This run uses the IHP SG13G2 PDK with a modified .lib file. The gates' delay, capacitance and power values were changed, so the results differ from those of the original IHP SG13G2. The other PDK files (.lef, .gds, wire RC) are unchanged.

--- config.mk ---
export PLATFORM = ihp-sg13g2
export DESIGN_NAME = al_clk_set_ctrl
export DESIGN_NICKNAME = d
export VERILOG_FILES = /design/src/rtl/al_clk_set_ctrl.sv
export SDC_FILE = /design/constraint.sdc
export NUM_CORES = 1
export LEC_CHECK = 0
export BUFFER_PORTS_ARGS = -buffer_cell sg13g2_buf_2
export CAP_MARGIN = 20
export CORE_MARGIN = 22
export CORE_UTILIZATION = 55
export DETAILED_ROUTE_END_ITERATION = 6
export LIB_FILES = /design/modified/sg13g2_stdcell_typ_1p20V_25C.lib
export PLACE_DENSITY = 0.85
export SYNTH_ARGS = -nofsm -noshare
export SYNTH_HDL_FRONTEND = slang
export SYNTH_SLANG_ARGS = --single-unit
--- constraint.sdc ---
create_clock -name i_clk -period 2.8 [get_ports i_clk]
set_input_delay 0.28 -clock i_clk [delete_from_list [all_inputs] [get_ports i_clk]]
set_output_delay 0.28 -clock i_clk [all_outputs]
set_load 0.05 [all_outputs]
--- src/rtl/al_clk_set_ctrl.sv ---
// al_clk_set_ctrl: keypad time-entry controller for the alarm clock.
// Collects up to four BCD digits, validates them as HH:MM on a set key and
// issues a one-cycle load strobe to the clock counter or the alarm register.
//
// Ports:
//   i_clk           system clock
//   i_reset         synchronous, active-high reset
//   i_key_valid     single-cycle strobe qualifying i_key_code
//   i_key_code      0-9 digit, A set-time, B set-alarm, C cancel, D-F ignored
//   i_one_second    single-cycle tick, once per second
//   i_current_time  running BCD HH:MM from the clock counter
//   o_time_out      committed BCD value (counter time_in / alarm data)
//   o_load_new_time one-cycle load strobe to the clock counter
//   o_load_alarm    one-cycle load strobe to the alarm register
//   o_display_time  value to display: keys being entered, else running time
//   o_show_keys     high while an entry is in progress
//   o_entry_error   one-cycle strobe on a rejected commit
module al_clk_set_ctrl #(
    parameter int unsigned TIMEOUT_TICKS = 10
) (
    input  logic        i_clk,
    input  logic        i_reset,
    input  logic        i_key_valid,
    input  logic [3:0]  i_key_code,
    input  logic        i_one_second,
    input  logic [15:0] i_current_time,
    output logic [15:0] o_time_out,
    output logic        o_load_new_time,
    output logic        o_load_alarm,
    output logic [15:0] o_display_time,
    output logic        o_show_keys,
    output logic        o_entry_error
);

    typedef enum logic [1:0] {StIdle, StEntry, StLoadTime, StLoadAlarm} state_e;

    // Tick count at which the next tick expires the entry.
    localparam logic [7:0] TimeoutLast = 8'(TIMEOUT_TICKS - 1);

    state_e      r_state, w_state_d;
    logic [15:0] r_key_buffer, w_key_buffer_d;
    logic [2:0]  r_digit_cnt, w_digit_cnt_d;
    logic [7:0]  r_timeout_cnt, w_timeout_cnt_d;
    logic [15:0] r_time_out, w_time_out_d;
    logic        r_load_new_time, r_load_alarm, r_entry_error, r_show_keys;
    logic        w_entry_error_d;

    logic w_is_digit, w_is_set_time, w_is_set_alarm, w_is_cancel, w_valid;
    logic [3:0] w_h1, w_h0, w_m1, w_m0;

    assign w_is_digit     = (i_key_code <= 4'd9);
    assign w_is_set_time  = (i_key_code == 4'hA);
    assign w_is_set_alarm = (i_key_code == 4'hB);
    assign w_is_cancel    = (i_key_code == 4'hC);

    assign w_h1 = r_key_buffer[15:12];
    assign w_h0 = r_key_buffer[11:8];
    assign w_m1 = r_key_buffer[7:4];
    assign w_m0 = r_key_buffer[3:0];

    assign w_valid = (r_digit_cnt == 3'd4) && (w_h1 <= 4'd2) && (w_h0 <= 4'd9) &&
                     !((w_h1 == 4'd2) && (w_h0 > 4'd3)) &&
                     (w_m1 <= 4'd5) && (w_m0 <= 4'd9);

    always_comb begin
        w_state_d       = r_state;
        w_key_buffer_d  = r_key_buffer;
        w_digit_cnt_d   = r_digit_cnt;
        w_timeout_cnt_d = r_timeout_cnt;
        w_time_out_d    = r_time_out;
        w_entry_error_d = 1'b0;
        case (r_state)
            StIdle: begin
                if (i_key_valid && w_is_digit) begin
                    w_state_d       = StEntry;
                    w_key_buffer_d  = {12'h000, i_key_code};
                    w_digit_cnt_d   = 3'd1;
                    w_timeout_cnt_d = 8'd0;
                end
            end
            StEntry: begin
                // A key press takes priority over a coincident one_second tick.
                if (i_key_valid) begin
                    w_timeout_cnt_d = 8'd0;
                    if (w_is_digit) begin
                        w_key_buffer_d = {r_key_buffer[11:0], i_key_code};
                        if (r_digit_cnt != 3'd4) begin
                            w_digit_cnt_d = r_digit_cnt + 3'd1;
                        end
                    end else if (w_is_cancel) begin
                        w_state_d      = StIdle;
                        w_key_buffer_d = 16'h0000;
                        w_digit_cnt_d  = 3'd0;
                    end else if (w_is_set_time || w_is_set_alarm) begin
                        if (w_valid) begin
                            w_time_out_d = r_key_buffer;
                            w_state_d    = w_is_set_time ? StLoadTime : StLoadAlarm;
                        end else begin
                            w_entry_error_d = 1'b1;
                            w_state_d       = StIdle;
                            w_key_buffer_d  = 16'h0000;
                            w_digit_cnt_d   = 3'd0;
                        end
                    end
                end else if (i_one_second) begin
                    if (r_timeout_cnt == TimeoutLast) begin
                        w_state_d       = StIdle;
                        w_key_buffer_d  = 16'h0000;
                        w_digit_cnt_d   = 3'd0;
                        w_timeout_cnt_d = 8'd0;
                    end else begin
                        w_timeout_cnt_d = r_timeout_cnt + 8'd1;
                    end
                end
            end
            StLoadTime, StLoadAlarm: begin
                // Keys arriving here are dropped.
                w_state_d       = StIdle;
                w_key_buffer_d  = 16'h0000;
                w_digit_cnt_d   = 3'd0;
                w_timeout_cnt_d = 8'd0;
            end
            default: begin
                w_state_d = StIdle;
            end
        endcase
    end

    always_ff @(posedge i_clk) begin
        if (i_reset) begin
            r_state         <= StIdle;
            r_key_buffer    <= 16'h0000;
            r_digit_cnt     <= 3'd0;
            r_timeout_cnt   <= 8'd0;
            r_time_out      <= 16'h0000;
            r_load_new_time <= 1'b0;
            r_load_alarm    <= 1'b0;
            r_entry_error   <= 1'b0;
            r_show_keys     <= 1'b0;
        end else begin
            r_state         <= w_state_d;
            r_key_buffer    <= w_key_buffer_d;
            r_digit_cnt     <= w_digit_cnt_d;
            r_timeout_cnt   <= w_timeout_cnt_d;
            r_time_out      <= w_time_out_d;
            // Strobes are high exactly while the FSM sits in the matching load state.
            r_load_new_time <= (w_state_d == StLoadTime);
            r_load_alarm    <= (w_state_d == StLoadAlarm);
            r_entry_error   <= w_entry_error_d;
            r_show_keys     <= (w_state_d == StEntry);
        end
    end

    assign o_time_out      = r_time_out;
    assign o_load_new_time = r_load_new_time;
    assign o_load_alarm    = r_load_alarm;
    assign o_entry_error   = r_entry_error;
    assign o_show_keys     = r_show_keys;
    assign o_display_time  = (r_state == StEntry) ? r_key_buffer : i_current_time;

endmodule

--- ihp-sg13g2_excerpts/config.mk ---
# Some lines of ihp-sg13g2/config.mk
# The design's config.mk overrides what is set with ?=.
export DONT_USE_CELLS += \
sg13g2_lgcp_1 \
sg13g2_sighold \
sg13g2_slgcp_1 \
sg13g2_dfrbp_2
export CORE_MARGIN ?= 17.5
export PLACE_DENSITY ?= 0.65
export MIN_ROUTING_LAYER    ?= Metal2
export MAX_ROUTING_LAYER    ?= Metal5
--- ihp-sg13g2_excerpts/tech.lef ---
# Some lines of ihp-sg13g2/lef/sg13g2_tech.lef
LAYER Metal2
  TYPE ROUTING ;
  DIRECTION VERTICAL ;
  PITCH 0.48 ;
  WIDTH 0.20 ;
END Metal2
LAYER Metal3
  TYPE ROUTING ;
  DIRECTION HORIZONTAL ;
  PITCH 0.42 ;
  WIDTH 0.20 ;
END Metal3
LAYER Metal4
  TYPE ROUTING ;
  DIRECTION VERTICAL ;
  PITCH 0.48 ;
  WIDTH 0.20 ;
END Metal4
LAYER Metal5
  TYPE ROUTING ;
  DIRECTION HORIZONTAL ;
  PITCH 0.42 ;
  WIDTH 0.20 ;
END Metal5
# Some lines of ihp-sg13g2/lef/sg13g2_stdcell.lef
SITE CoreSite
  CLASS CORE ;
  SIZE 0.48 BY 3.78 ;
END CoreSite
--- ihp-sg13g2_excerpts/setRC.tcl ---
# Some lines of ihp-sg13g2/setRC.tcl
# kohm/um and pF/um, for estimates until the routed wires are extracted.
set_layer_rc -layer Metal2 -resistance 2.53519E-03 -capacitance 1.69121E-04
set_layer_rc -layer Metal3 -resistance 1.54329E-03 -capacitance 1.82832E-04
set_layer_rc -layer Metal4 -resistance 6.31424E-04 -capacitance 1.66454E-04
set_layer_rc -layer Metal5 -resistance 6.84051E-04 -capacitance 8.57431E-05
set_wire_rc -signal -resistance 2.07259E-03 -capacitance 1.73072E-04
set_wire_rc -clock -resistance 2.48603E-03 -capacitance 1.44812E-04
--- ihp-sg13g2_excerpts/modified/cells.lib ---
/* modified .lib: these are not the original PDK's values */
/* An excerpt, not the whole library; the values are the modified ones that the flow read. It holds,
   for a selection of cell families, the type with the most instances after synthesis (run 1). It
   also covers part of the worst setup path after synthesis (run 1). Delay tables are given for some
   arcs of that path, cut to the rows and columns near its slews and loads. The other tables are
   samples, cut to their first index points. Everything else is left out. */
/* /design/modified/sg13g2_stdcell_typ_1p20V_25C.lib (modified) */
library (sg13g2_stdcell_typ_1p20V_25C) {
  delay_model : table_lookup;
  capacitive_load_unit (1,pf);
  leakage_power_unit : "1pW";
  time_unit : "1ns";
  voltage_unit : "1V";
  nom_voltage : 1.2;
  power_lut_template (POWER_7x7ds1) {
    variable_1 : input_transition_time;
    variable_2 : total_output_net_capacitance;
  }
  lu_table_template (TIMING_DELAY_7x7ds1) {
    variable_1 : input_net_transition;
    variable_2 : total_output_net_capacitance;
  }
  power_lut_template (passive_POWER_7x1ds1) {
    variable_1 : input_transition_time;
  }
  cell (sg13g2_a21oi_1) {
    area : 9.072;
    cell_leakage_power : 95.0159;
    pin (Y) {
      direction : "output";
      function : "!((A1*A2)+B1)";
      timing () {
        related_pin : "A1";
        timing_sense : negative_unate;
        timing_type : combinational;
        cell_rise (TIMING_DELAY_7x7ds1) {
          index_1 ("0.0186, 0.0966, 0.174");
          index_2 ("0.001, 0.0234, 0.039");
          values ( \
            "0.0501939, 0.191212, 0.287548", \
            "0.0777331, 0.225943, 0.322732", \
            "0.0928082, 0.255144, 0.353164" \
          );
        }
      }
    }
    pin (A1) {
      direction : "input";
      capacitance : 0.00322489;
    }
    pin (A2) {
      direction : "input";
      capacitance : 0.00326295;
    }
    pin (B1) {
      direction : "input";
      capacitance : 0.00307977;
    }
  }
  cell (sg13g2_and2_1) {
    area : 9.072;
    cell_leakage_power : 103.208;
    pin (X) {
      direction : "output";
      function : "(A*B)";
    }
    pin (A) {
      direction : "input";
      capacitance : 0.00302565;
    }
    pin (B) {
      direction : "input";
      capacitance : 0.00301798;
    }
  }
  cell (sg13g2_and4_1) {
    area : 14.5152;
    pin (X) {
      direction : "output";
      function : "(A*B*C*D)";
      timing () {
        related_pin : "B";
        timing_sense : positive_unate;
        timing_type : combinational;
        cell_fall (TIMING_DELAY_7x7ds1) {
          index_1 ("0.0186, 0.0966");
          index_2 ("0.001, 0.0234");
          values ( \
            "0.0607438, 0.1115", \
            "0.0937473, 0.145402" \
          );
        }
      }
    }
    pin (A) {
      direction : "input";
      capacitance : 0.00282003;
    }
    pin (B) {
      direction : "input";
      capacitance : 0.00296999;
    }
    pin (C) {
      direction : "input";
      capacitance : 0.00296452;
    }
    pin (D) {
      direction : "input";
      capacitance : 0.00297399;
    }
  }
  cell (sg13g2_buf_1) {
    area : 7.2576;
    cell_leakage_power : 92.6663;
    pin (X) {
      direction : "output";
      function : "A";
    }
    pin (A) {
      direction : "input";
      capacitance : 0.00239919;
    }
  }
  cell (sg13g2_buf_4) {
    area : 14.5152;
    pin (X) {
      direction : "output";
      function : "A";
      timing () {
        related_pin : "A";
        timing_sense : positive_unate;
        timing_type : combinational;
        cell_fall (TIMING_DELAY_7x7ds1) {
          index_1 ("0.0186, 0.0966");
          index_2 ("0.001, 0.0936");
          values ( \
            "0.0474579, 0.096251", \
            "0.0758823, 0.125442" \
          );
        }
      }
    }
    pin (A) {
      direction : "input";
      capacitance : 0.00392428;
    }
  }
  cell (sg13g2_dfrbpq_1) {
    area : 48.9888;
    cell_leakage_power : 347.151;
    pin (Q) {
      direction : "output";
      function : "IQ";
      timing () {
        related_pin : "CLK";
        timing_sense : non_unate;
        timing_type : rising_edge;
        cell_rise (TIMING_DELAY_7x7ds1) {
          index_1 ("0.0186, 0.0966, 0.174");
          index_2 ("0.001, 0.0234, 0.039, 0.0648");
          values ( \
            "0.181322, 0.257005, 0.307252, 0.390621", \
            "0.224904, 0.301254, 0.351635, 0.434589", \
            "0.25468, 0.33089, 0.381258, 0.4642" \
          );
        }
      }
    }
    pin (CLK) {
      direction : "input";
      capacitance : 0.00271429;
      internal_power () {
        rise_power (passive_POWER_7x1ds1) {
          index_1 ("0.0186, 0.0966, 0.174");
          values ( \
            "0.0133666, 0.0128992, 0.0129311" \
          );
        }
      }
    }
    pin (D) {
      direction : "input";
      capacitance : 0.00139123;
    }
    pin (RESET_B) {
      direction : "input";
      capacitance : 0.00498493;
    }
    ff (IQ,IQN) {
      clear : "RESET_B'";
      clocked_on : "CLK";
      next_state : "D";
    }
  }
  cell (sg13g2_inv_1) {
    area : 5.4432;
    cell_leakage_power : 56.7029;
    pin (Y) {
      direction : "output";
      function : "!(A)";
      timing () {
        related_pin : "A";
        timing_sense : negative_unate;
        timing_type : combinational;
        cell_rise (TIMING_DELAY_7x7ds1) {
          index_1 ("0.0186, 0.0966");
          index_2 ("0.001, 0.0234");
          values ( \
            "0.0257059, 0.106121", \
            "0.0497917, 0.159224" \
          );
        }
      }
    }
    pin (A) {
      direction : "input";
      capacitance : 0.00341227;
    }
  }
  cell (sg13g2_mux2_1) {
    area : 18.144;
    cell_leakage_power : 219.242;
    pin (X) {
      direction : "output";
      function : "(!S*A0)+(S*A1)";
      timing () {
        related_pin : "A0";
        timing_sense : positive_unate;
        timing_type : combinational;
        cell_rise (TIMING_DELAY_7x7ds1) {
          index_1 ("0.0186, 0.0966, 0.174");
          index_2 ("0.001, 0.0234");
          values ( \
            "0.0948702, 0.179673", \
            "0.137516, 0.222718", \
            "0.166536, 0.252811" \
          );
        }
      }
    }
    pin (A0) {
      direction : "input";
      capacitance : 0.00305861;
    }
    pin (A1) {
      direction : "input";
      capacitance : 0.00317307;
    }
    pin (S) {
      direction : "input";
      capacitance : 0.00555534;
    }
  }
  cell (sg13g2_nand2_1) {
    area : 7.2576;
    cell_leakage_power : 55.247;
    pin (Y) {
      direction : "output";
      function : "!(A*B)";
      internal_power () {
        related_pin : "B";
        rise_power (POWER_7x7ds1) {
          index_1 ("0.0186, 0.0966");
          index_2 ("0.001, 0.0234");
          values ( \
            "0.0017647, 0.00189817", \
            "0.00162669, 0.00177502" \
          );
        }
      }
    }
    pin (A) {
      direction : "input";
      capacitance : 0.00372285;
    }
    pin (B) {
      direction : "input";
      capacitance : 0.00384177;
    }
  }
  cell (sg13g2_nand2b_1) {
    area : 9.072;
    pin (Y) {
      direction : "output";
      function : "!(!A_N*B)";
      timing () {
        related_pin : "A_N";
        timing_sense : positive_unate;
        timing_type : combinational;
        cell_fall (TIMING_DELAY_7x7ds1) {
          index_1 ("0.0966, 0.174");
          index_2 ("0.001, 0.0234, 0.039");
          values ( \
            "0.115727, 0.233614, 0.311978", \
            "0.140105, 0.258355, 0.336721" \
          );
        }
      }
    }
    pin (A_N) {
      direction : "input";
      capacitance : 0.00289241;
    }
    pin (B) {
      direction : "input";
      capacitance : 0.00390273;
    }
  }
  cell (sg13g2_nor2_1) {
    area : 7.2576;
    cell_leakage_power : 70.485;
    pin (Y) {
      direction : "output";
      function : "!(A+B)";
    }
    pin (A) {
      direction : "input";
      capacitance : 0.00328393;
    }
    pin (B) {
      direction : "input";
      capacitance : 0.00315258;
    }
  }
  cell (sg13g2_nor2b_2) {
    area : 12.7008;
    pin (Y) {
      direction : "output";
      function : "!(A+!B_N)";
      timing () {
        related_pin : "B_N";
        timing_sense : positive_unate;
        timing_type : combinational;
        cell_rise (TIMING_DELAY_7x7ds1) {
          index_1 ("0.0966, 0.174, 0.3294");
          index_2 ("0.001, 0.0468, 0.078");
          values ( \
            "0.137569, 0.29751, 0.403808", \
            "0.167359, 0.328236, 0.434493", \
            "0.211097, 0.373861, 0.480162" \
          );
        }
      }
    }
    pin (A) {
      direction : "input";
      capacitance : 0.00612538;
    }
    pin (B_N) {
      direction : "input";
      capacitance : 0.00289491;
    }
  }
  cell (sg13g2_o21ai_1) {
    area : 9.072;
    cell_leakage_power : 72.1848;
    pin (Y) {
      direction : "output";
      function : "!((A1+A2)*B1)";
      timing () {
        related_pin : "A2";
        timing_sense : negative_unate;
        timing_type : combinational;
        cell_rise (TIMING_DELAY_7x7ds1) {
          index_1 ("0.0186, 0.0966");
          index_2 ("0.001, 0.0234, 0.039");
          values ( \
            "0.0456174, 0.168764, 0.252514", \
            "0.06856, 0.196554, 0.280578" \
          );
        }
      }
      internal_power () {
        related_pin : "B1";
        rise_power (POWER_7x7ds1) {
          index_1 ("0.0186, 0.0966, 0.174");
          index_2 ("0.001, 0.0234");
          values ( \
            "0.00176066, 0.00229458", \
            "0.00160122, 0.0020492", \
            "0.00175537, 0.00189881" \
          );
        }
      }
    }
    pin (A1) {
      direction : "input";
      capacitance : 0.00455159;
    }
    pin (A2) {
      direction : "input";
      capacitance : 0.00450981;
    }
    pin (B1) {
      direction : "input";
      capacitance : 0.004333;
    }
  }
  cell (sg13g2_or2_1) {
    area : 9.072;
    cell_leakage_power : 55.1496;
    pin (X) {
      direction : "output";
      function : "(A+B)";
      timing () {
        related_pin : "B";
        timing_sense : positive_unate;
        timing_type : combinational;
        cell_fall (TIMING_DELAY_7x7ds1) {
          index_1 ("0.0186, 0.0966");
          index_2 ("0.001, 0.0234");
          values ( \
            "0.102359, 0.179446", \
            "0.140393, 0.218509" \
          );
        }
      }
    }
    pin (A) {
      direction : "input";
      capacitance : 0.00343156;
    }
    pin (B) {
      direction : "input";
      capacitance : 0.003193;
    }
  }
  cell (sg13g2_tiehi) {
    area : 7.2576;
    cell_leakage_power : 47.0335;
    pin (L_HI) {
      direction : "output";
      function : "1";
    }
  }
  cell (sg13g2_xnor2_1) {
    area : 14.5152;
    cell_leakage_power : 107.122;
    pin (Y) {
      direction : "output";
      function : "!(A^B)";
      timing () {
        related_pin : "A";
        timing_sense : non_unate;
        timing_type : combinational;
        cell_rise (TIMING_DELAY_7x7ds1) {
          index_1 ("0.0186, 0.0966");
          index_2 ("0.001, 0.0234");
          values ( \
            "0.0473246, 0.162181", \
            "0.0712859, 0.190167" \
          );
        }
      }
    }
    pin (A) {
      direction : "input";
      capacitance : 0.00511583;
    }
    pin (B) {
      direction : "input";
      capacitance : 0.00463036;
    }
  }
}
Results with the modified .lib:
# [Use of the excerpt's cells after synthesis (run 1)]
[synth_cell_usage] cell_type="nand2_1" n=55 total_area_um2=399.2
[synth_cell_usage] cell_type="dfrbpq_1" n=49 total_area_um2=2400.5
[synth_cell_usage] cell_type="o21ai_1" n=43 total_area_um2=390.1
[synth_cell_usage] cell_type="a21oi_1" n=27 total_area_um2=244.9
[synth_cell_usage] cell_type="inv_1" n=18 total_area_um2=98.0
[synth_cell_usage] cell_type="nor2_1" n=16 total_area_um2=116.1
[synth_cell_usage] cell_type="nand2b_1" n=10 total_area_um2=90.7
[synth_cell_usage] cell_type="and2_1" n=8 total_area_um2=72.6
[synth_cell_usage] cell_type="buf_1" n=8 total_area_um2=58.1
[synth_cell_usage] cell_type="mux2_1" n=4 total_area_um2=72.6
[synth_cell_usage] cell_type="or2_1" n=4 total_area_um2=36.3
[synth_cell_usage] cell_type="and4_1" n=2 total_area_um2=29.0
[synth_cell_usage] cell_type="buf_4" n=2 total_area_um2=29.0
[synth_cell_usage] cell_type="xnor2_1" n=1 total_area_um2=14.5
[synth_cell_usage] cell_type="nor2b_2" n=1 total_area_um2=12.7
[synth_cell_usage] cell_type="tiehi" n=1 total_area_um2=7.3
[synth_cell_usage] cell_type="other types (12)" n=44 total_area_um2=455.3
[synth_cell_usage] cell_type="all cells" n=293 total_area_um2=4526.8

# [Worst setup path after synthesis (run 1), arc by arc]
# Ideal clock, no wire load.
[synth_path_start] kind="register -> register" launch_clock_arrival_ns=0.0000
[synth_path_arcs] cell_type="dfrbpq_1" arc="CLK -> Q" edge_in_out="rise -> rise" in_slew_ns=0.0000 fanout=7 load_pF=0.0258 arc_delay_ns=0.2541 out_arrival_ns=0.2541
[synth_path_arcs] cell_type="nor2b_2" arc="B_N -> Y" edge_in_out="rise -> rise" in_slew_ns=0.1306 fanout=4 load_pF=0.0184 arc_delay_ns=0.2117 out_arrival_ns=0.4658
[synth_path_arcs] cell_type="nand2b_2" arc="B -> Y" edge_in_out="rise -> fall" in_slew_ns=0.1185 fanout=10 load_pF=0.0344 arc_delay_ns=0.1780 out_arrival_ns=0.6438
[synth_path_arcs] cell_type="nand2b_1" arc="A_N -> Y" edge_in_out="fall -> fall" in_slew_ns=0.1518 fanout=3 load_pF=0.0104 arc_delay_ns=0.1828 out_arrival_ns=0.8266
[synth_path_arcs] cell_type="and4_1" arc="B -> X" edge_in_out="fall -> fall" in_slew_ns=0.0943 fanout=3 load_pF=0.0083 arc_delay_ns=0.1095 out_arrival_ns=0.9361
[synth_path_arcs] cell_type="or2_1" arc="B -> X" edge_in_out="fall -> fall" in_slew_ns=0.0383 fanout=3 load_pF=0.0123 arc_delay_ns=0.1509 out_arrival_ns=1.0870
[synth_path_arcs] cell_type="buf_4" arc="A -> X" edge_in_out="fall -> fall" in_slew_ns=0.0655 fanout=10 load_pF=0.0426 arc_delay_ns=0.0866 out_arrival_ns=1.1736
[synth_path_arcs] cell_type="o21ai_1" arc="A2 -> Y" edge_in_out="fall -> rise" in_slew_ns=0.0363 fanout=1 load_pF=0.0014 arc_delay_ns=0.0529 out_arrival_ns=1.2266
[synth_capture] t_arrival_ns=1.2266 t_required_ns=2.6574 setup_slack_ns=1.4308

Results with the modified .lib:
==> results.txt, run 1 <==
drt wl/cell = 21.4 µm
fill count = 393
fin crit share = 0.674
CTS Buf Count = 9
drt pass-1 iters = 4
Initial Utilization = 0.577
Power Density = 292 mW/mm²
count leader, synth = nand2_1
WL Metal2 = 4.74 mm
Multi-input gate area = 0.00191 mm²
CTS tree = built
CP Buf/Inv Count = 1
Remaining Overflow, GRT = 0
endpoints failing setup = 0
Gate Count Post-Synth = 293
Seq/Total Area, Yosys = 0.530
IO Count = 60
most area-hungry cell type in the Yosys netlist = dfrbpq_1
max-slew violations = 0
CP startpoint kind = flop
crit-path leading delay family = simple AND/OR/NAND/NOR gates
H-tree levels = 3
Mapped Area = 0.00453 mm²
DRT iter0 DRCs = 122
Worst-Skew Late Latency = 0.17 ns
Metal4 WL post-DR = 190 µm
peak fanout along the critical path = 7
routability cong. = 0.536
max incr delay on CP = 0.32 ns
core area = 0.00785 mm²
Synth Flop Type = dfrbpq_1
crit path time final = 1.89 ns
Total Routing Usage GR = 0.0704
Max transition margin = 0.854
vias in the first global route = 2304
nets@finish = 438
Clock power frac = 0.197
sw frac = 0.159
Comb power frac = 0.089
Total Power = 1.64 mW
final WL = 8.95 mm
status = finished clean
P_int = 1.38 mW
Leak = 128 nW
Post-CTS Setup Repair Bufs = 0
Reg2Reg Setup Slack = 0.91 ns
synthesized area per cell = 15.5 µm²
initial antenna violation count = 0
clock sinks = 49
I/O Buffers = 59
post-synth cell types = 28
largest cells by area after synthesis = dfrbpq_1, nand2_1, o21ai_1
Reg power frac = 0.714
Clock Tree Root = buf_4
Worst-path clk slew = 0.04 ns
area grow syn2layout = 23.8%
CP max stage cell = nor3_1
Synth top cells by count = nand2_1, dfrbpq_1, o21ai_1, a21oi_1, inv_1
max-cap violations = 0
clock tree buffer depth = 2
Vias = 2265
share of cells above drive strength 1 = 0.189
unrepaired setup endpoints after global routing = no
ANT cells = 0
setup_tns = 0 ns
Worst EP required = 2.83 ns
first-pass GRT wire length = 14.1 mm
critical path arrival = 1.91 ns
hold violation count in the final report = 0
post-route DRC violation count = 0
largest net degree at the start of global routing = 9
CTS resizes = 0
mean number of vias per cell = 5.41
Max IR drop VDD = 2.25 mV
post-DP HPWL = 7.18 mm
Die H = 135 µm
Peak Freq = 530 MHz
worst clock skew = 0.00517 ns
Antenna Violating Nets Remaining = 0
die area = 0.0182 mm²
post-synth top area share = 0.530
chip width = 135 µm
Register Area = 0.00240 mm²
Seq cells post-synth = 49
CP endpoint kind = flop
worst slew pin tran = 0.365 ns
switching pwr = 0.261 mW
CP Cell Sequence = nand2b_1, nor3_1, nand4_1, and4_1, or2_1, buf_1, o21ai_1
Post-CTS Hold Buffers = 0
Metal3 Wirelength = 4.01 mm
worst hold path type = primary input to flop
WS Path Type = flop to flop
FP Rows = 23
n_taps = 0
synth warn = 1
max-fanout violation count = 0
per-layer routing:
metal	vias up	share of wire	global-route usage
Metal2	1003	0.53	0.179
Metal1	1219	-	-
Metal5	-	0	0
Metal4	0	0.021	0
Metal3	43	0.45	0.111
cell usage in the layout (no fill, tap or decap), drive strengths merged:
cell / count
a21oi: 27
a22oi: 4
and2: 8
and3: 4
and4: 2
buf: 91
dfrbpq: 49
inv: 18
mux2: 4
nand2: 55
nand2b: 11
nand3: 9
nand3b: 1
nand4: 4
nor2: 17
nor2b: 8
nor3: 8
nor4: 1
o21ai: 43
or2: 4
or3: 1
tiehi: 49
xnor2: 1
logic make-up after synthesis:
kind of cell / synth area share
compound gates: 0.150
xor+xnor: 0.00321
buf+inv: 0.0469
flops: 0.530
mux: 0.0160
other cells: 0.00160
simple gates: 0.252
metrics by stage:
stage | hold slack, ns | util | setup WS [ns] | std cells | area (µm²)
floorplan | 0.299 | - | 1.43 | 341 | 4880
global placement | 0.291 | 0.690 | 1.13 | 403 | 5410
detailed placement | 0.290 | 0.690 | 1.06 | 403 | 5410
CTS | 0.256 | 0.715 | 0.955 | 419 | 5610
global route | 0.257 | 0.715 | 0.782 | 419 | 5610
finish | 0.258 | 0.715 | 0.912 | 419 | 5610
registers in the layout (all words and copies together), names as in the netlist:
signal and count:
o_time_out 16, r_key_buffer 16, r_timeout_cnt 8, r_digit_cnt 3
r_state 2, o_entry_error 1, o_load_alarm 1, o_load_new_time 1
o_show_keys 1
path summary, 6_finish.rpt:
path / startpoint / endpoint / depth (start not counted)
max reg2reg: r_state[0] / r_key_buffer[10] / 7
min reg2reg: o_time_out[7] / o_time_out[7] / 1
max: r_state[0] / r_key_buffer[10] / 7
min: i_reset / r_digit_cnt[1] / 2
final cells by class:
class / instances / area share
inverter: 18 / 0.0175
multi-input combinational: 212 / 0.340
timing repair buffer: 75 / 0.116
clock buffer: 16 / 0.0346
sequential: 49 / 0.428
tie: 49 / 0.0634
power by group through the flow:
| stage | registers, mW | clock network (mW) | logic [mW] |
|---|---|---|---|
| after floorplan | 1.18 | 0 | 0.0999 |
| after global placement | 1.18 | 0 | 0.142 |
| after detailed placement | 1.18 | 0 | 0.143 |
| after CTS | 1.17 | 0.336 | 0.144 |
| after global routing | 1.17 | 0.362 | 0.157 |
| final | 1.17 | 0.323 | 0.146 |
No activity file was read; power rests on OpenSTA's default activity.
==> run 2, diff against run 1 <==
Settings changed: CORE_UTILIZATION 55 to 49, PLACE_DENSITY 0.85 to 0.8.
Clock period 2.8 ns to 1.6 ns, I/O delays scaled along.
Results with the modified .lib:
==> results.txt, run 2 (synthesis results as in run 1) <==
I/O Buffers = 59
CP max stage cell = dfrbpq_1
Initial Utilization = 0.499
clock tree buffer depth = 2
CTS Buf Count = 9
most used cell, CP = buf_1
Reg power frac = 0.707
setup_tns = 0 ns
crit-path leading delay family = simple AND/OR/NAND/NOR gates
P_int = 2.41 mW
placed cell count = 418
share of cells above drive strength 1 = 0.189
routability cong. = 0.519
first-pass GRT wire length = 14.7 mm
final instance area = 0.00573 mm²
crit path time final = 1.50 ns
Worst-path clk slew = 0.04 ns
Max transition margin = 0.905
Leak = 184 nW
Worst-Skew Late Latency = 0.17 ns
endpoints failing setup = 0
final core occ = 0.632
chip width = 140 µm
Area after DPL = 0.00553 mm²
max-cap violations = 0
fill count = 489
CTS tree = built
H-tree levels = 3
final WL = 9.28 mm
Vias = 2306
hold wc startpoint = i_key_code[0]
core area = 0.00907 mm²
sw frac = 0.163
Worst Hold End = r_key_buffer[0]
Crit Reg-Reg Endpoint = r_key_buffer[0]
worst r2r path cells = 8
Comb power frac = 0.095
Power Density = 503 mW/mm²
mean number of vias per cell = 5.31
most frequent cells in the layout = buf_2, nand2_1, tiehi
largest net degree at the start of global routing = 9
ANT cells = 0
Final Non-Filler Cells = 434
peak fanout along the critical path = 8
Antenna Violating Nets Remaining = 0
fin crit share = 0.939
Total Routing Usage GR = 0.0667
nets@finish = 453
post-route DRC violation count = 0
Clock power frac = 0.198
die area = 0.0196 mm²
Max IR drop VDD = 5.57 mV
CP Cell Sequence = nor2b_1, nand4_1, nand2b_1, and4_1, buf_1, buf_1, nand3_1, o21ai_1
area grow syn2layout = 26.6%
Reg2Reg Setup Slack = 0.1 ns
clock sinks = 49
Remaining Overflow, GRT = 0
Total Power = 2.88 mW
Post-CTS Hold Buffers = 0
reg2reg start = r_timeout_cnt[3]
max-fanout violation count = 0
CP endpoint kind = flop
worst hold stages = 3
post-DP HPWL = 7.60 mm
WS Path Type = flop to flop
drt pass-1 iters = 4
DRT iter0 DRCs = 133
status = finished clean
CP Buf/Inv Count = 2
unrepaired setup endpoints after global routing = no
worst hold path type = primary input to flop
worst clock skew = 0.00687 ns
drt wl/cell = 21.4 µm
switching pwr = 0.470 mW
IO Count = 60
commonest non-fill, non-tap cell in the layout = buf_2
hold violation count in the final report = 0
FP Rows = 25
CP startpoint kind = flop
vias in the first global route = 2423
Die H = 140 µm
max incr delay on CP = 0.25 ns
Clock Tree Root = buf_4
initial antenna violation count = 0
max-slew violations = 0
worst slew pin tran = 0.239 ns
Worst EP required = 1.63 ns
n_taps = 0
Peak Freq = 666 MHz
critical path arrival = 1.53 ns
==> run 2: cell count changes in the layout (fill, tap and decap cells not counted), sizes merged <==
| cell | delta |
|---|---|
| buf | +15 |
==> run 2: tightest hold or removal path: stages <==
cell and delay, ns:
buf_2 0.05, nand3_1 0.05, o21ai_1 0.04
==> run 2: repair_timing <==
item	4_1_cts	5_1_grt
gates resized for setup	0	2
setup endpoints to repair	0	14
setup buffers	0	0
==> run 2: area by class of cell <==
class                      instances  area [µm²]  share of cell area
inverter                          18        98.0              0.0171
timing repair buffer              90         767               0.134
clock buffer                      16         194              0.0339
multi-input combinational        212        1910               0.334
sequential                        49        2400               0.419
tie                               49         356              0.0620
==> run 2: layer usage <==
metal   GRT usage  wire (µm)  up-vias
Metal1          -          -     1250
Metal2      0.169       4930     1015
Metal3      0.105       4110       41
Metal4   0.000718        246        0
Metal5          0          0        -
==> run 2: stage by stage <==
step           worst slack, ns  hold WS [ns]
2_1_floorplan            0.231         0.268
3_3_place_gp             0.196         0.290
4_1_cts                 0.0794         0.157
3_5_place_dp             0.101         0.295
5_1_grt                 0.0167         0.161
6_report                0.0980         0.169
==> run 2: worst max path at each step <==
| stage | from | end | slack [ns] | depth (start not counted) |
|---|---|---|---|---|
| finish | r_timeout_cnt[3] | r_key_buffer[0] | 0.1 | 8 |
| detailed placement | r_state[0] | r_key_buffer[7] | 0.10 | 7 |
| CTS | r_state[0] | r_key_buffer[7] | 0.08 | 7 |
| floorplan | r_state[0] | r_key_buffer[10] | 0.23 | 7 |
| global placement | r_timeout_cnt[1] | r_key_buffer[0] | 0.20 | 8 |
| global route | r_timeout_cnt[3] | r_key_buffer[0] | 0.02 | 8 |
==> run 2: power by group through the flow <==
stage | logic (mW) | registers, mW | clock network [mW]
finish | 0.273 | 2.04 | 0.573
global route | 0.296 | 2.04 | 0.633
CTS | 0.270 | 2.04 | 0.588
detailed placement | 0.270 | 2.06 | 0
global placement | 0.264 | 2.06 | 0
floorplan | 0.175 | 2.06 | 0
==> run 3, diff against run 2 <==
Settings changed: RECOVER_POWER from default to 25.
Results with the modified .lib:
==> results.txt, run 3 (synthesis results as in run 1) <==
Area after DPL = 0.00553 mm²
worst slew pin tran = 0.243 ns
Remaining Overflow, GRT = 0
CTS tree = built
CP endpoint kind = flop
clock tree buffer depth = 2
routability cong. = 0.519
die area = 0.0196 mm²
Metal4 WL post-DR = 256 µm
WL Metal2 = 4.87 mm
Post-CTS Hold Buffers = 0
Worst EP required = 1.63 ns
nets@finish = 453
post-route DRC violation count = 0
Leak = 183 nW
CP max stage cell = dfrbpq_1
unrepaired setup endpoints after global routing = no
Die H = 140 µm
critical path arrival = 1.52 ns
clock sinks = 49
final instance area = 0.00570 mm²
CTS Buf Count = 9
setup_tns = 0 ns
Power Density = 506 mW/mm²
CP Cell Sequence = nor2b_1, nand4_1, nand2b_1, and4_1, buf_1, buf_1, nand3_1, o21ai_1
CP Buf/Inv Count = 2
most frequent cells in the layout = nand2_1, buf_1, tiehi
CTS resizes = 0
Stages on worst setup path = 8
crit path time final = 1.49 ns
initial antenna violation count = 0
DP Worst Slack = 0.101 ns
max-cap violations = 0
core area = 0.00907 mm²
final core occ = 0.628
peak fanout along the critical path = 8
Vias = 2310
mean number of vias per cell = 5.32
Antenna Violating Nets Remaining = 0
CP startpoint kind = flop
hold violation count in the final report = 0
fin crit share = 0.934
Peak Freq = 669 MHz
drt wl/cell = 21.3 µm
max-fanout violation count = 0
Metal3 Wirelength = 4.12 mm
worst r2r path cells = 8
crit-path leading delay family = simple AND/OR/NAND/NOR gates
Max IR drop VDD = 5.58 mV
I/O Buffers = 59
Post-CTS Setup Repair Bufs = 0
worst hold stages = 3
H-tree levels = 3
endpoints failing setup = 0
Total Routing Usage GR = 0.0667
worst hold path type = primary input to flop
commonest non-fill, non-tap cell in the layout = nand2_1
hold slack = 0.169 ns
Clock Tree Root = buf_4
chip width = 140 µm
max-slew violations = 0
post-DP HPWL = 7.60 mm
status = finished clean
FP Rows = 25
Max transition margin = 0.903
n_taps = 0
IO Count = 60
setup ws final = 0.105 ns
WS Path Type = flop to flop
worst clock skew = 0.00677 ns
vias in the first global route = 2423
final WL = 9.25 mm
most used cell, CP = buf_1
DRT iter0 DRCs = 138
ANT cells = 0
Initial Utilization = 0.499
share of cells above drive strength 1 = 0.143
area grow syn2layout = 25.8%
Worst-Skew Late Latency = 0.17 ns
drt pass-1 iters = 4
max incr delay on CP = 0.25 ns
Worst-path clk slew = 0.04 ns
largest net degree at the start of global routing = 9
first-pass GRT wire length = 14.7 mm
-- run 3: changes by cell type in the layout (fill, tap and decap cells not counted) --
cell	previous run	this run
buf_1	30	50
buf_2	66	46
-- run 3: final timing paths --
kind | from | endpoint | slack [ns]
worst max register to register | r_timeout_cnt[1] | r_key_buffer[0] | 0.11
worst min register to register | o_time_out[15] | o_time_out[15] | 0.30
worst max-delay path | r_timeout_cnt[1] | r_key_buffer[0] | 0.11
worst min-delay path | i_key_code[0] | r_key_buffer[0] | 0.17
-- run 3: area by class of cell --
class | count | area [µm²]
Timing Repair Buffer | 90 | 731
Inverter | 18 | 98.0
Multi-Input combinational cell | 212 | 1910
Tie cell | 49 | 356
Fill cell | 500 | 3380
Clock buffer | 16 | 194
Sequential cell | 49 | 2400
-- run 3: power breakdown --
| part | switching [mW] | internal [mW] | total, mW |
|---|---|---|---|
| logic | 0.188 | 0.0848 | 0.273 |
| clock network | 0.271 | 0.300 | 0.571 |
| registers | 0.00915 | 2.03 | 2.04 |
| total | 0.468 | 2.41 | 2.88 |
-- run 3: through the flow --
stage | power, mW | std cells
2_1_floorplan | 2.24 | 341
3_5_place_dp | 2.33 | 418
5_1_grt | 2.97 | 434
3_3_place_gp | 2.32 | 418
6_report | 2.88 | 434
4_1_cts | 2.90 | 434
-- run 3: worst reg2reg max path, stage by stage (launching register included) --
cell and delay [ns]:
dfrbpq_1 0.25, nor2b_1 0.14, nand4_1 0.20, nand2b_1 0.16, and4_1 0.19, buf_1 0.14, buf_1 0.10, nand3_1 0.12
o21ai_1 0.05
-- run 3: metal layers --
layer / track usage / vias to the layer above / share of wire
Metal1: - / 1250 / -
Metal2: 0.169 / 1014 / 0.53
Metal3: 0.105 / 46 / 0.45
Metal4: 0.000718 / 0 / 0.028
Metal5: 0 / - / 0
